==> src/rtl/matrix_result_reader.sv <==
// rtl/matrix_result_reader.sv - streams the GEMM result RAM out as saturated valid/ready words
//
// Reads address pairs (2p, 2p+1) from the dual-port result RAM, saturates each
// DATA_W word to OUT_W, buffers them in a 4-entry FIFO and presents the FIFO
// head as a one-word-per-beat stream in ascending address order.
//
// Ports:
//   clk, reset            single clock, synchronous active-high reset
//   start                 begin a readout (honoured in IDLE or DONE only)
//   rd_en                 read strobe shared by both RAM ports
//   rd_addr_1/rd_addr_2   even/odd address of the current pair
//   rd_data_1/rd_data_2   RAM data, one cycle after rd_en
//   out_data/out_valid    saturated word and its valid
//   out_ready             consumer accept
//   out_row_end/out_last  word closes a matrix row / closes the matrix
//   busy/done             FETCH or DRAIN / readout finished (level)
//   sat_seen              sticky: a word of this run was saturated
module matrix_result_reader #(
  parameter int DATA_W = 19,
  parameter int OUT_W  = 16,
  parameter int ADDR_W = 6,
  parameter int DEPTH  = 64,
  parameter int ROW_N  = 8
) (
  input  logic              clk,
  input  logic              reset,
  input  logic              start,
  output logic              rd_en,
  output logic [ADDR_W-1:0] rd_addr_1,
  output logic [ADDR_W-1:0] rd_addr_2,
  input  logic [DATA_W-1:0] rd_data_1,
  input  logic [DATA_W-1:0] rd_data_2,
  output logic [OUT_W-1:0]  out_data,
  output logic              out_valid,
  input  logic              out_ready,
  output logic              out_row_end,
  output logic              out_last,
  output logic              busy,
  output logic              done,
  output logic              sat_seen
);

  typedef enum logic [1:0] {S_IDLE, S_FETCH, S_DRAIN, S_DONE} state_t;

  localparam int SAT_MAX_I = (1 << (OUT_W - 1)) - 1;
  localparam logic signed [DATA_W-1:0] SAT_MAX = DATA_W'(SAT_MAX_I);
  localparam logic signed [DATA_W-1:0] SAT_MIN = DATA_W'(-SAT_MAX_I - 1);
  localparam logic [OUT_W-1:0]  OUT_MAX   = {1'b0, {(OUT_W-1){1'b1}}};
  localparam logic [OUT_W-1:0]  OUT_MIN   = {1'b1, {(OUT_W-1){1'b0}}};
  localparam logic [ADDR_W-2:0] LAST_PAIR = (ADDR_W-1)'(DEPTH/2 - 1);
  localparam logic [ADDR_W-1:0] ROW_MOD   = ADDR_W'(ROW_N);
  localparam logic [ADDR_W-1:0] ROW_LAST  = ADDR_W'(ROW_N - 1);
  localparam logic [ADDR_W-1:0] IDX_LAST  = ADDR_W'(DEPTH - 1);

  state_t            state, state_nxt;
  logic [ADDR_W-2:0] pair_ptr;
  logic              in_flight;
  logic [OUT_W-1:0]  fifo_mem [4];
  logic [1:0]        wr_ptr, rd_ptr;
  logic [2:0]        fifo_cnt;
  logic [ADDR_W-1:0] out_idx;
  logic              start_accept, can_issue, last_pair, pop;
  logic [OUT_W:0]    sat_1, sat_2;

  // Returns {saturated_flag, OUT_W-bit value}.
  function automatic logic [OUT_W:0] saturate(input logic signed [DATA_W-1:0] x);
    if (x > SAT_MAX)      return {1'b1, OUT_MAX};
    else if (x < SAT_MIN) return {1'b1, OUT_MIN};
    else                  return {1'b0, x[OUT_W-1:0]};
  endfunction

  assign sat_1 = saturate($signed(rd_data_1));
  assign sat_2 = saturate($signed(rd_data_2));

  assign start_accept = start && (state == S_IDLE || state == S_DONE);
  // Issue only when the pair in flight plus the new pair are guaranteed a slot,
  // so a returning pair can always be pushed without overflow.
  assign can_issue    = (fifo_cnt + (in_flight ? 3'd2 : 3'd0)) <= 3'd2;
  assign last_pair    = (pair_ptr == LAST_PAIR);

  assign out_valid   = (fifo_cnt != 3'd0);
  assign out_data    = out_valid ? fifo_mem[rd_ptr] : '0;
  assign out_row_end = out_valid && ((out_idx % ROW_MOD) == ROW_LAST);
  assign out_last    = out_valid && (out_idx == IDX_LAST);
  assign pop         = out_valid && out_ready;
  assign rd_addr_1   = {pair_ptr, 1'b0};
  assign rd_addr_2   = {pair_ptr, 1'b1};
  assign busy        = (state == S_FETCH) || (state == S_DRAIN);
  assign done        = (state == S_DONE);

  always_ff @(posedge clk) begin
    if (reset) state <= S_IDLE;
    else       state <= state_nxt;
  end

  always_comb begin
    state_nxt = state;
    rd_en     = 1'b0;
    case (state)
      S_IDLE:  if (start) state_nxt = S_FETCH;
      S_FETCH: begin
        if (can_issue) begin
          rd_en = 1'b1;
          if (last_pair) state_nxt = S_DRAIN;
        end
      end
      S_DRAIN: if (pop && out_last) state_nxt = S_DONE;
      S_DONE:  if (start) state_nxt = S_FETCH;
      default: state_nxt = S_IDLE;
    endcase
  end

  always_ff @(posedge clk) begin
    if (reset) begin
      pair_ptr  <= '0;
      in_flight <= 1'b0;
      wr_ptr    <= 2'd0;
      rd_ptr    <= 2'd0;
      fifo_cnt  <= 3'd0;
      out_idx   <= '0;
      sat_seen  <= 1'b0;
      for (int i = 0; i < 4; i++) fifo_mem[i] <= '0;
    end else begin
      in_flight <= rd_en;
      if (start_accept) begin
        pair_ptr <= '0;
        sat_seen <= 1'b0;
      end else begin
        if (rd_en && !last_pair) pair_ptr <= pair_ptr + 1'b1;
        if (in_flight && (sat_1[OUT_W] || sat_2[OUT_W])) sat_seen <= 1'b1;
      end
      // Both words of a returning pair enter the FIFO in the same cycle.
      if (in_flight) begin
        fifo_mem[wr_ptr]        <= sat_1[OUT_W-1:0];
        fifo_mem[wr_ptr + 2'd1] <= sat_2[OUT_W-1:0];
        wr_ptr                  <= wr_ptr + 2'd2;
      end
      if (pop) rd_ptr <= rd_ptr + 2'd1;
      if (start_accept)  out_idx <= '0;
      else if (pop)      out_idx <= out_idx + 1'b1;
      fifo_cnt <= fifo_cnt + (in_flight ? 3'd2 : 3'd0) - (pop ? 3'd1 : 3'd0);
    end
  end

endmodule

==> config.mk <==
export PLATFORM = ihp-sg13g2
export DESIGN_NAME = matrix_result_reader
export DESIGN_NICKNAME = d
export VERILOG_FILES = /design/src/rtl/matrix_result_reader.sv
export SDC_FILE = /design/constraint.sdc
export NUM_CORES = 1
export LEC_CHECK = 0
export ABC_AREA = 1
export ABC_CLOCK_PERIOD_IN_PS = 1400
export BUFFER_PORTS_ARGS = -buffer_cell sg13g2_buf_2
export CORE_AREA = 18 18 184 138
export DETAILED_ROUTE_END_ITERATION = 8
export DIE_AREA = 0 0 202 156
export HOLD_SLACK_MARGIN = 0.1
export MAX_ROUTING_LAYER = Metal4
export PLACE_DENSITY = 0.69
export SLEW_MARGIN = 25
export SYNTH_ARGS = -nofsm -noshare
export SYNTH_HDL_FRONTEND = slang
export SYNTH_SLANG_ARGS = --single-unit
==> constraint.sdc <==
create_clock -name clk -period 1.4 [get_ports clk]
set_clock_uncertainty 0.15 [all_clocks]
set_input_delay 0.35 -clock clk [delete_from_list [all_inputs] [get_ports clk]]
set_output_delay 0.35 -clock clk [all_outputs]
set_load 0.02 [all_outputs]
==> impl_metrics.ini, run 1 <==
[route]
viasPerCell = 5.26
drt-metal2-wl_um = 9050
vias = 4054
routedWlPerCell_um = 22.8
wl_metal3_um = 8120
ant_nets = 0
drtIter0Drc = 153
wl_um = 17600
wl_metal4_um = 433
dr.pass1.iters = 4
drc = 0

[cells_and_area]
n_antenna_cell = 0
post-route-cell-area_um2 = 11200
syn_to_final_growth_pct = 41.0
layout-drive-gt1-share_pct = 24.3
stdcell_count = 771
multi_input_area_um2 = 3280
finalNetCount = 806
seq_area_um2 = 4280
n_fill_cell = 1031

[worst_setup_path]
path_buf_inv = 4
critPathMaxFanout = 6
r2r-start = fifo_cnt[1]$_SDFF_PP0_
path_cells = inv_4 -> buf_8 -> buf_8 -> nand2b_1 -> nand3_1 -> a21oi_2 -> buf_8
arrival_ns = 1.07
crit_path_start_kind = register
worst-setup-path-type = register to primary output
worst-path-stages = 7
r2r_slack_ns = -0.03
reg2regPathDepth = 15
r2r-end = in_flight$_SDFF_PP0_
end_kind = primary output
cpMostUsedCell = buf_8
max_stage_delay_ns = 0.20
cp-endpoint = out_data[5]
cp_data_required_time_ns = 0.90
crit_family = buffers and inverters
cpMaxStageDelayCell = dfrbpq_2

[sta]
slew_viol_final = 0
post-route-period-util_pct = 112
tightestPinTransition_ns = 0.358
setup_ws_ns = -0.166
slew_headroom_pct = 85.7
period_minus_slack_ns = 1.57
rsz0062_at_grt = yes
setup_viol = 21
fanout_violations = 1
hold_viol_final = 0
setup_tns_ns = -2.39
clock.fmax_mhz = 639

[synth]
synth_cell_types = 23
ys_warn_count = 1
ys_seq_elements = 87
synthCells = 536
syn_area_um2 = 7960
synth_top_area_share_pct = 53.5
syn_area_per_cell_um2 = 14.9
yosysTopAreaCell = dfrbpq_1
synth.area.top_cells = dfrbpq_1 54%, o21ai_1 11%, nand2_1 8.3%
synth-seq-area-share_pct = 53.5

[outcome]
status = finished, violations left
violations = max-fanout violations, negative setup slack

[power]
cellLeakagePower_nw = 594
p_total_mw = 8.75
ir_drop_mv = 26.9
cellPowerDensity_nw_per_um2 = 780

[die]
row_count = 31
tapCellCount = 0
die_x_um = 202
start_util_pct = 41.0
die_y_um = 156
core_um2 = 19400
pin_count = 77
dieArea_um2 = 31500

[placed_design]
placedCellCount = 718
postPlaceCellArea_um2 = 9580
hpwl_um = 13400
port_buffers = 74
place.gp.congestion = 0.647
pre_cts_slack_ns = -0.00999

[clock_tree]
cts_sinks = 87
clkTransAtPathRegs_ns = 0.03
cts_root_buf = buf_8
clk_latency_ns = 0.30
cts_tree = built
ctsLongestPathBuffers = 2
numCtsBuffers = 17
hold_buffers = 0
cts_htree_levels = 4

[global_route]
grt_pass1_wl_um = 28000
grtUsageTotal_pct = 10.9
antenna_found_initial = 0
grt_pass1_vias = 4335
gr-total-overflow = 0
grt_max_degree = 17

[job]
drv_cap = 0

[hold_path]
hp-class = input pin to register
[layout by cell type, fill, tap and decap left out, types with 2 or more instances in the layout]
cell type,count
o21ai_1,97
nand2_1,89
inv_1,49
nor2_1,22
buf_2,72
buf_8,32
buf_16,18
inv_2,3
and2_1,2
a21oi_2,22
nor3_1,10
nand2b_1,33
nand2_2,3
tiehi,88
buf_1,43
nand4_1,3
nor2_2,12
dfrbpq_2,8
nor2b_2,2
a21oi_1,37
dfrbpq_1,79
inv_4,2
nand3_1,26
nor2b_1,3
buf_4,11
[synthesized netlist by cell type (all sizes together)]
cell type,count
inv,46
buf,37
nor3,11
nand4,3
and2,2
xnor2,1
o21ai,97
tielo,1
a21oi,59
nand3,26
nand2b,33
dfrbpq,87
nand2,92
nor2b,5
tiehi,1
nor2,34
and3,1
[area by class of cell]
type                            instances  share of cell area [%]
Inverter                               46                    2.49
Clock inverter                          9                   0.436
Timing Repair Buffer                  159                    17.3
Clock buffer                           17                    6.68
Tie cell                               89                    5.75
Multi-Input combinational cell        364                    29.2
Sequential cell                        87                    38.1
[sequential cells by signal, summed over array words and instances, names as in the netlist, named ones only]
register,count
wr_ptr,1
state,2
sat_seen,1
out_idx,6
rd_ptr,2
fifo_cnt,3
pair_ptr,5
fifo_mem,64
in_flight,1
[where the power goes]
group | total [mW] | internal, mW | switching, mW
registers | 3.76 | 3.66 | 0.0938
clock network | 2.51 | 1.73 | 0.784
logic | 2.48 | 1.28 | 1.20
[how the worst min path moves through the flow]
stage	start	endpoint	cells past startpoint
5_1_grt	out_ready	out_idx[3]$_SDFFE_PP0P_	3
4_1_cts	out_ready	out_idx[3]$_SDFFE_PP0P_	3
3_3_place_gp	fifo_mem[1][4]$_DFFE_PP_	fifo_mem[1][4]$_DFFE_PP_	2
6_report	rd_data_2[18]	fifo_mem[3][15]$_DFFE_PP_	3
2_1_floorplan	fifo_mem[0][0]$_SDFFCE_PN0P_	fifo_mem[0][0]$_SDFFCE_PN0P_	2
3_5_place_dp	fifo_mem[0][1]$_SDFFCE_PN0P_	fifo_mem[0][1]$_SDFFCE_PN0P_	2
[stage by stage]
step / hold slack (ns) / util, %
CTS: 0.103 / 56.6
floorplan: 0.116 / -
global route: 0.133 / 57.8
global placement: 0.125 / 49.4
detailed placement: 0.131 / 49.4
finish: 0.135 / 57.8
[worst reg2reg max path: stages (launching register included)]
cell and delay [ns]:
dfrbpq_2 0.20, buf_1 0.08, nand3_1 0.06, nand2_2 0.07, nor2_2 0.07, nand2_2 0.06, buf_1 0.07, buf_1 0.06
buf_1 0.06, buf_2 0.07, buf_1 0.06, buf_1 0.06, buf_1 0.07, buf_1 0.07, buf_1 0.07, nor2_2 0.04
[cell families (layout without fill, tap and decap cells)]
| kind of cell | Yosys count | after routing | synth area share (%) |
|---|---|---|---|
| compound gates | 156 | 156 | 17.8 |
| xor+xnor | 1 | 1 | 0.182 |
| buf+inv | 83 | 231 | 7.02 |
| flops | 87 | 87 | 53.5 |
| other cells | 2 | 89 | 0.182 |
| simple gates | 207 | 207 | 21.2 |
[layer usage]
layer   global-route usage, %  part of all wire [%]
Metal2                   19.1                    51
Metal3                   13.0                    46
Metal4                      0                   2.5
Metal5                      -                     0
[what timing repair did]
action,4_1_cts,5_1_grt
setup endpoints to repair,21,46
pin swaps,20,11
setup buffers,24,8
resized for setup,63,30
Power figures use the tool's default switching activity.
==> inputs of run 2 (changes only) <==
==> constraint.sdc (replaced) <==
create_clock -name clk -period 1.4 [get_ports clk]
set_clock_uncertainty 0.15 [all_clocks]
set_input_delay 0.07 -clock clk [delete_from_list [all_inputs] [get_ports clk]]
set_output_delay 0.07 -clock clk [all_outputs]
set_load 0.02 [all_outputs]
==> impl_metrics.ini, run 2 (synthesis results as in run 1) <==
[die]
start_util_pct = 41.0
core_um2 = 19400
die_x_um = 202
die_y_um = 156
dieArea_um2 = 31500
row_count = 31
pin_count = 77
tapCellCount = 0

[route]
routedWlPerCell_um = 22.2
dr.pass1.iters = 5
vias = 4111
viasPerCell = 5.26
wl_metal4_um = 317
drc = 0
drtIter0Drc = 174
ant_nets = 0
wl_um = 17400
drt-metal2-wl_um = 9110
wl_metal3_um = 7930

[worst_setup_path]
cp_data_required_time_ns = 1.18
arrival_ns = 1.10
crit_path_start_kind = register
critPathMaxFanout = 8
end_kind = primary output
worst-setup-path-type = register to primary output

[sta]
rsz0062_at_grt = no
clock.fmax_mhz = 755
slew_viol_final = 0
setup_viol = 0
tightestPinTransition_ns = 0.218
post-route-period-util_pct = 94.6
fanout_violations = 1
period_minus_slack_ns = 1.32
slew_headroom_pct = 91.3
setup_tns_ns = 0
hold_viol_final = 0

[job]
drv_cap = 0

[clock_tree]
cts_htree_levels = 4
ctsLongestPathBuffers = 2
clk_latency_ns = 0.30
clkTransAtPathRegs_ns = 0.03
numCtsBuffers = 17
cts_tree = built
cts_sinks = 87
cts_root_buf = buf_8

[cells_and_area]
n_fill_cell = 1091
finalNetCount = 816
syn_to_final_growth_pct = 37.2
largest_reg_flops = 64
post-route-cell-area_um2 = 10900
reg_top3 = fifo_mem (64), out_idx (6), pair_ptr (5)
max_flop_register = fifo_mem
most-common-layout-cells = 97 x o21ai_1, 91 x nand2_1, 88 x tiehi
n_antenna_cell = 0
final_common_cell = o21ai_1
layout-drive-gt1-share_pct = 16.8

[power]
swShare_pct = 23.4
cellPowerDensity_nw_per_um2 = 724
pwr-share-clk_pct = 31.8
cellLeakagePower_nw = 594
switchingPower_mw = 1.85
p_int_mw = 6.06
ir_drop_mv = 17.5
power_frac_seq_pct = 47.4
p_comb_share_pct = 20.9

[global_route]
grt-busiest-layer = Metal2
grtUsageTotal_pct = 10.7
antenna_found_initial = 0
grt_pass1_vias = 4386
grt_max_degree = 17
gr-total-overflow = 0
grt_use_metal2_pct = 18.8
use_metal3_pct = 12.5
grt_pass1_wl_um = 27600
grt_use_metal4_pct = 0.131

[outcome]
violations = max-fanout violations
status = finished, violations left

[hold_path]
hp-class = register to register

[placed_design]
port_buffers = 74
postPlaceCellArea_um2 = 9380
hpwl_um = 13300
place.gp.congestion = 0.645
## run 2: final cells by class
class                           instances  area (µm²)  area share [%]
Multi-Input combinational cell        364        3150            28.8
Tie cell                               89         646            5.91
Clock buffer                           17         749            6.86
Clock inverter                          9        49.0           0.448
Timing Repair Buffer                  169        1810            16.5
Sequential cell                        87        4270            39.1
Inverter                               46         258            2.36
## run 2: what timing repair did
action,4_1_cts,5_1_grt
pin swaps,0,4
setup endpoints to repair,16,29
gates resized for setup,10,18
endpoints found under the hold margin,86,0
setup buffers,0,5
gates cloned,0,0
hold buffers,39,0
## run 2: power groups by stage
stage	clock network, mW	registers, mW	logic (mW)
after detailed placement	0	3.77	1.43
after CTS	2.56	3.74	1.56
final	2.51	3.75	1.65
after global placement	0	3.76	1.39
after floorplan	0	3.74	0.931
after global routing	2.67	3.76	1.84
## run 2: final timing paths
kind,cells past startpoint,slack (ns),from,endpoint
setup / recovery,7,0.08,register,out_data[6]
setup reg to reg,8,0.17,in_flight$_SDFF_PP0_,pair_ptr[0]$_SDFFE_PP0P_
hold / removal,2,0.14,fifo_mem[3][9]$_DFFE_PP_,fifo_mem[3][9]$_DFFE_PP_
hold reg to reg,2,0.14,fifo_mem[3][9]$_DFFE_PP_,fifo_mem[3][9]$_DFFE_PP_
## run 2: metal layers
layer | vias up | share of wire (%)
Metal5 | - | 0
Metal4 | 0 | 1.8
Metal3 | 62 | 46
Metal2 | 1831 | 52
Metal1 | 2218 | -
## run 2: worst max-delay path, stage by stage, from the launching register on
cell      delay (ns)
dfrbpq_2        0.19
inv_2           0.05
buf_8           0.09
buf_4           0.12
buf_1           0.09
o21ai_1         0.07
a21oi_1         0.09
buf_2           0.12
## run 2: per-stage QoR
| stage | std cells | hold slack, ns | utilization [%] | worst slack (ns) | total power [mW] |
|---|---|---|---|---|---|
| global route | 781 | 0.147 | 56.3 | 0.00360 | 8.27 |
| detailed placement | 712 | 0.105 | 48.3 | 0.118 | 5.20 |
| floorplan | 623 | 0.0420 | - | 0.286 | 4.67 |
| CTS | 777 | 0.140 | 55.9 | 0.000968 | 7.86 |
| finish | 781 | 0.139 | 56.3 | 0.0757 | 7.91 |
| global placement | 712 | 0.102 | 48.3 | 0.196 | 5.15 |
==> inputs of run 3 (changes only) <==
- CORE_AREA: 18 18 184 138 -> 18 18 233 172
- DIE_AREA: 0 0 202 156 -> 0 0 251 190
- PLACE_DENSITY: 0.69 -> unset
- PLACE_DENSITY_LB_ADDON: unset -> 0.1
==> impl_metrics.ini, run 3 (synthesis results as in run 1) <==
[route]
drc = 0
ant_nets = 0
routedWlPerCell_um = 23.5
viasPerCell = 5.06
wl_um = 18500
drtIter0Drc = 140
wl_metal4_um = 81
dr.pass1.iters = 4
wl_metal3_um = 8640
vias = 3986
drt-metal2-wl_um = 9790

[placed_design]
pre_cts_slack_ns = 0.0820
place.gp.congestion = 0.610
hpwl_um = 14500
port_buffers = 74

[sta]
clock.fmax_mhz = 749
period_minus_slack_ns = 1.34
slew_viol_final = 0
post-route-period-util_pct = 95.4
setup_ws_ns = 0.0643
setup_tns_ns = 0
slew_headroom_pct = 89.9
rsz0062_at_grt = no
tightestPinTransition_ns = 0.252
hold_viol_final = 0
fanout_violations = 1
setup_viol = 0

[cells_and_area]
syn_to_final_growth_pct = 39.1
reg_top3 = fifo_mem (64), out_idx (6), pair_ptr (5)
layout-drive-gt1-share_pct = 17.9
n_antenna_cell = 0
largest_reg_flops = 64
finalNetCount = 822
final_common_cell = o21ai_1
post-route-util_pct = 34.1
most-common-layout-cells = 97 x o21ai_1, 90 x nand2_1, 88 x tiehi
max_flop_register = fifo_mem
n_fill_cell = 2171

[worst_setup_path]
end_kind = register
worst-setup-path-type = input pin to register
crit_path_start_kind = input pin
crit_family = buffers and inverters
reg2regPathDepth = 8
r2r_slack_ns = 0.16
max_stage_delay_ns = 0.47
r2r-end = pair_ptr[0]$_SDFFE_PP0P_
r2r-start = fifo_cnt[1]$_SDFF_PP0_
critPathMaxFanout = 6
cp_data_required_time_ns = 1.43
path_cells = buf_2 -> nand3_1 -> nand2_1 -> dlygate4sd3_1 -> a21oi_1 -> dlygate4sd3_1 -> o21ai_1
arrival_ns = 1.36
path_buf_inv = 3
cpMaxStageDelayCell = dlygate4sd3_1
cpMostUsedCell = dlygate4sd3_1

[clock_tree]
cts_root_buf = buf_8
ctsLongestPathBuffers = 2
cts_tree = built
numCtsBuffers = 17
cts_sinks = 87
cts_htree_levels = 4
clk_latency_ns = 0.29
clkTransAtPathRegs_ns = 0.03

[global_route]
grtUsageTotal_pct = 7.36
grt_pass1_vias = 4481
grt_max_degree = 17
grt_pass1_wl_um = 28800
antenna_found_initial = 0
gr-total-overflow = 0

[power]
cellPowerDensity_nw_per_um2 = 728
ir_drop_mv = 8.31
p_comb_share_pct = 21.9
swShare_pct = 23.9
pwr-share-clk_pct = 31.6
switchingPower_mw = 1.93
cellLeakagePower_nw = 1390
power_frac_seq_pct = 46.5
p_int_mw = 6.14

[die]
start_util_pct = 24.5
die_x_um = 251
die_y_um = 190
tapCellCount = 0
dieArea_um2 = 47700
row_count = 40
pin_count = 77
core_um2 = 32400

[hold_path]
min_from = rd_data_2[16]
whs_endpoint = fifo_mem[3][1]$_DFFE_PP_
whs_path_depth = 6
hp-class = input pin to register

[outcome]
violations = max-fanout violations
status = finished, violations left

[job]
drv_cap = 0
## run 3: changes by cell type in the layout (fill, tap and decap cells not counted)
cell / before / now
a21oi_1: 56 / 50
a21oi_2: 3 / 9
buf_1: 39 / 40
buf_2: 83 / 85
buf_4: 7 / 4
buf_8: 3 / 7
dlygate4sd3_1: 38 / 40
inv_1: 51 / 50
inv_2: 4 / 3
inv_4: 0 / 2
nand2_1: 91 / 90
nand2_2: 1 / 2
nor2_1: 25 / 26
nor2_2: 9 / 8
## run 3: tightest hold or removal path, stage by stage
cell	delay (ns)
buf_2	0.06
nand2b_1	0.10
nand2_2	0.06
inv_2	0.08
a21oi_1	0.07
o21ai_1	0.06
## run 3: layout make-up
cell class                 instances  area [µm²]  share of cell area (%)
timing repair buffer             175        1910                    17.3
sequential                        87        4270                    38.5
multi-input combinational        364        3180                    28.7
inverter                          46         267                    2.41
tie                               89         646                    5.83
clock buffer                      17         749                    6.77
clock inverter                     9        49.0                   0.442
## run 3: per-stage QoR
step | hold WS (ns) | cells | power [mW] | instance area (µm²)
floorplan | 0.0420 | 623 | 4.67 | 8590
global placement | 0.0993 | 713 | 5.22 | 9380
detailed placement | 0.104 | 713 | 5.24 | 9380
CTS | 0.108 | 779 | 7.94 | 10900
global route | 0.116 | 787 | 8.47 | 11100
finish | 0.107 | 787 | 8.07 | 11100
## run 3: timing repair
item / 4_1_cts / 5_1_grt
setup buffers: 0 / 8
resized for setup: 11 / 33
hold buffers: 40 / 0
pin swaps: 0 / 7
hold endpoints to repair: 87 / 0
setup endpoints to repair: 15 / 43
## run 3: power groups by stage
stage / Combinational, mW / Sequential, mW / Clock (mW)
2_1_floorplan: 0.931 / 3.74 / 0
3_3_place_gp: 1.45 / 3.77 / 0
3_5_place_dp: 1.47 / 3.78 / 0
4_1_cts: 1.58 / 3.75 / 2.62
5_1_grt: 1.99 / 3.77 / 2.71
6_report: 1.77 / 3.75 / 2.55
## run 3: worst max-delay path by stage
stage / from / depth (start not counted) / endpoint
6_report: rd_data_2[16] / 7 / fifo_mem[1][1]$_DFFE_PP_
5_1_grt: register / 5 / out_data[0]
4_1_cts: register / 7 / out_data[14]
3_5_place_dp: in_flight$_SDFF_PP0_ / 7 / fifo_mem[0][11]$_SDFFCE_PN0P_
3_3_place_gp: in_flight$_SDFF_PP0_ / 7 / fifo_mem[0][11]$_SDFFCE_PN0P_
2_1_floorplan: pair_ptr[1]$_SDFFE_PP0P_ / 7 / pair_ptr[3]$_SDFFE_PP0P_
## run 3: layer usage
metal / part of all wire, % / GRT usage [%]
Metal2: 53 / 12.2
Metal3: 47 / 9.36
Metal4: 0.44 / 0
Metal5: 0 / -
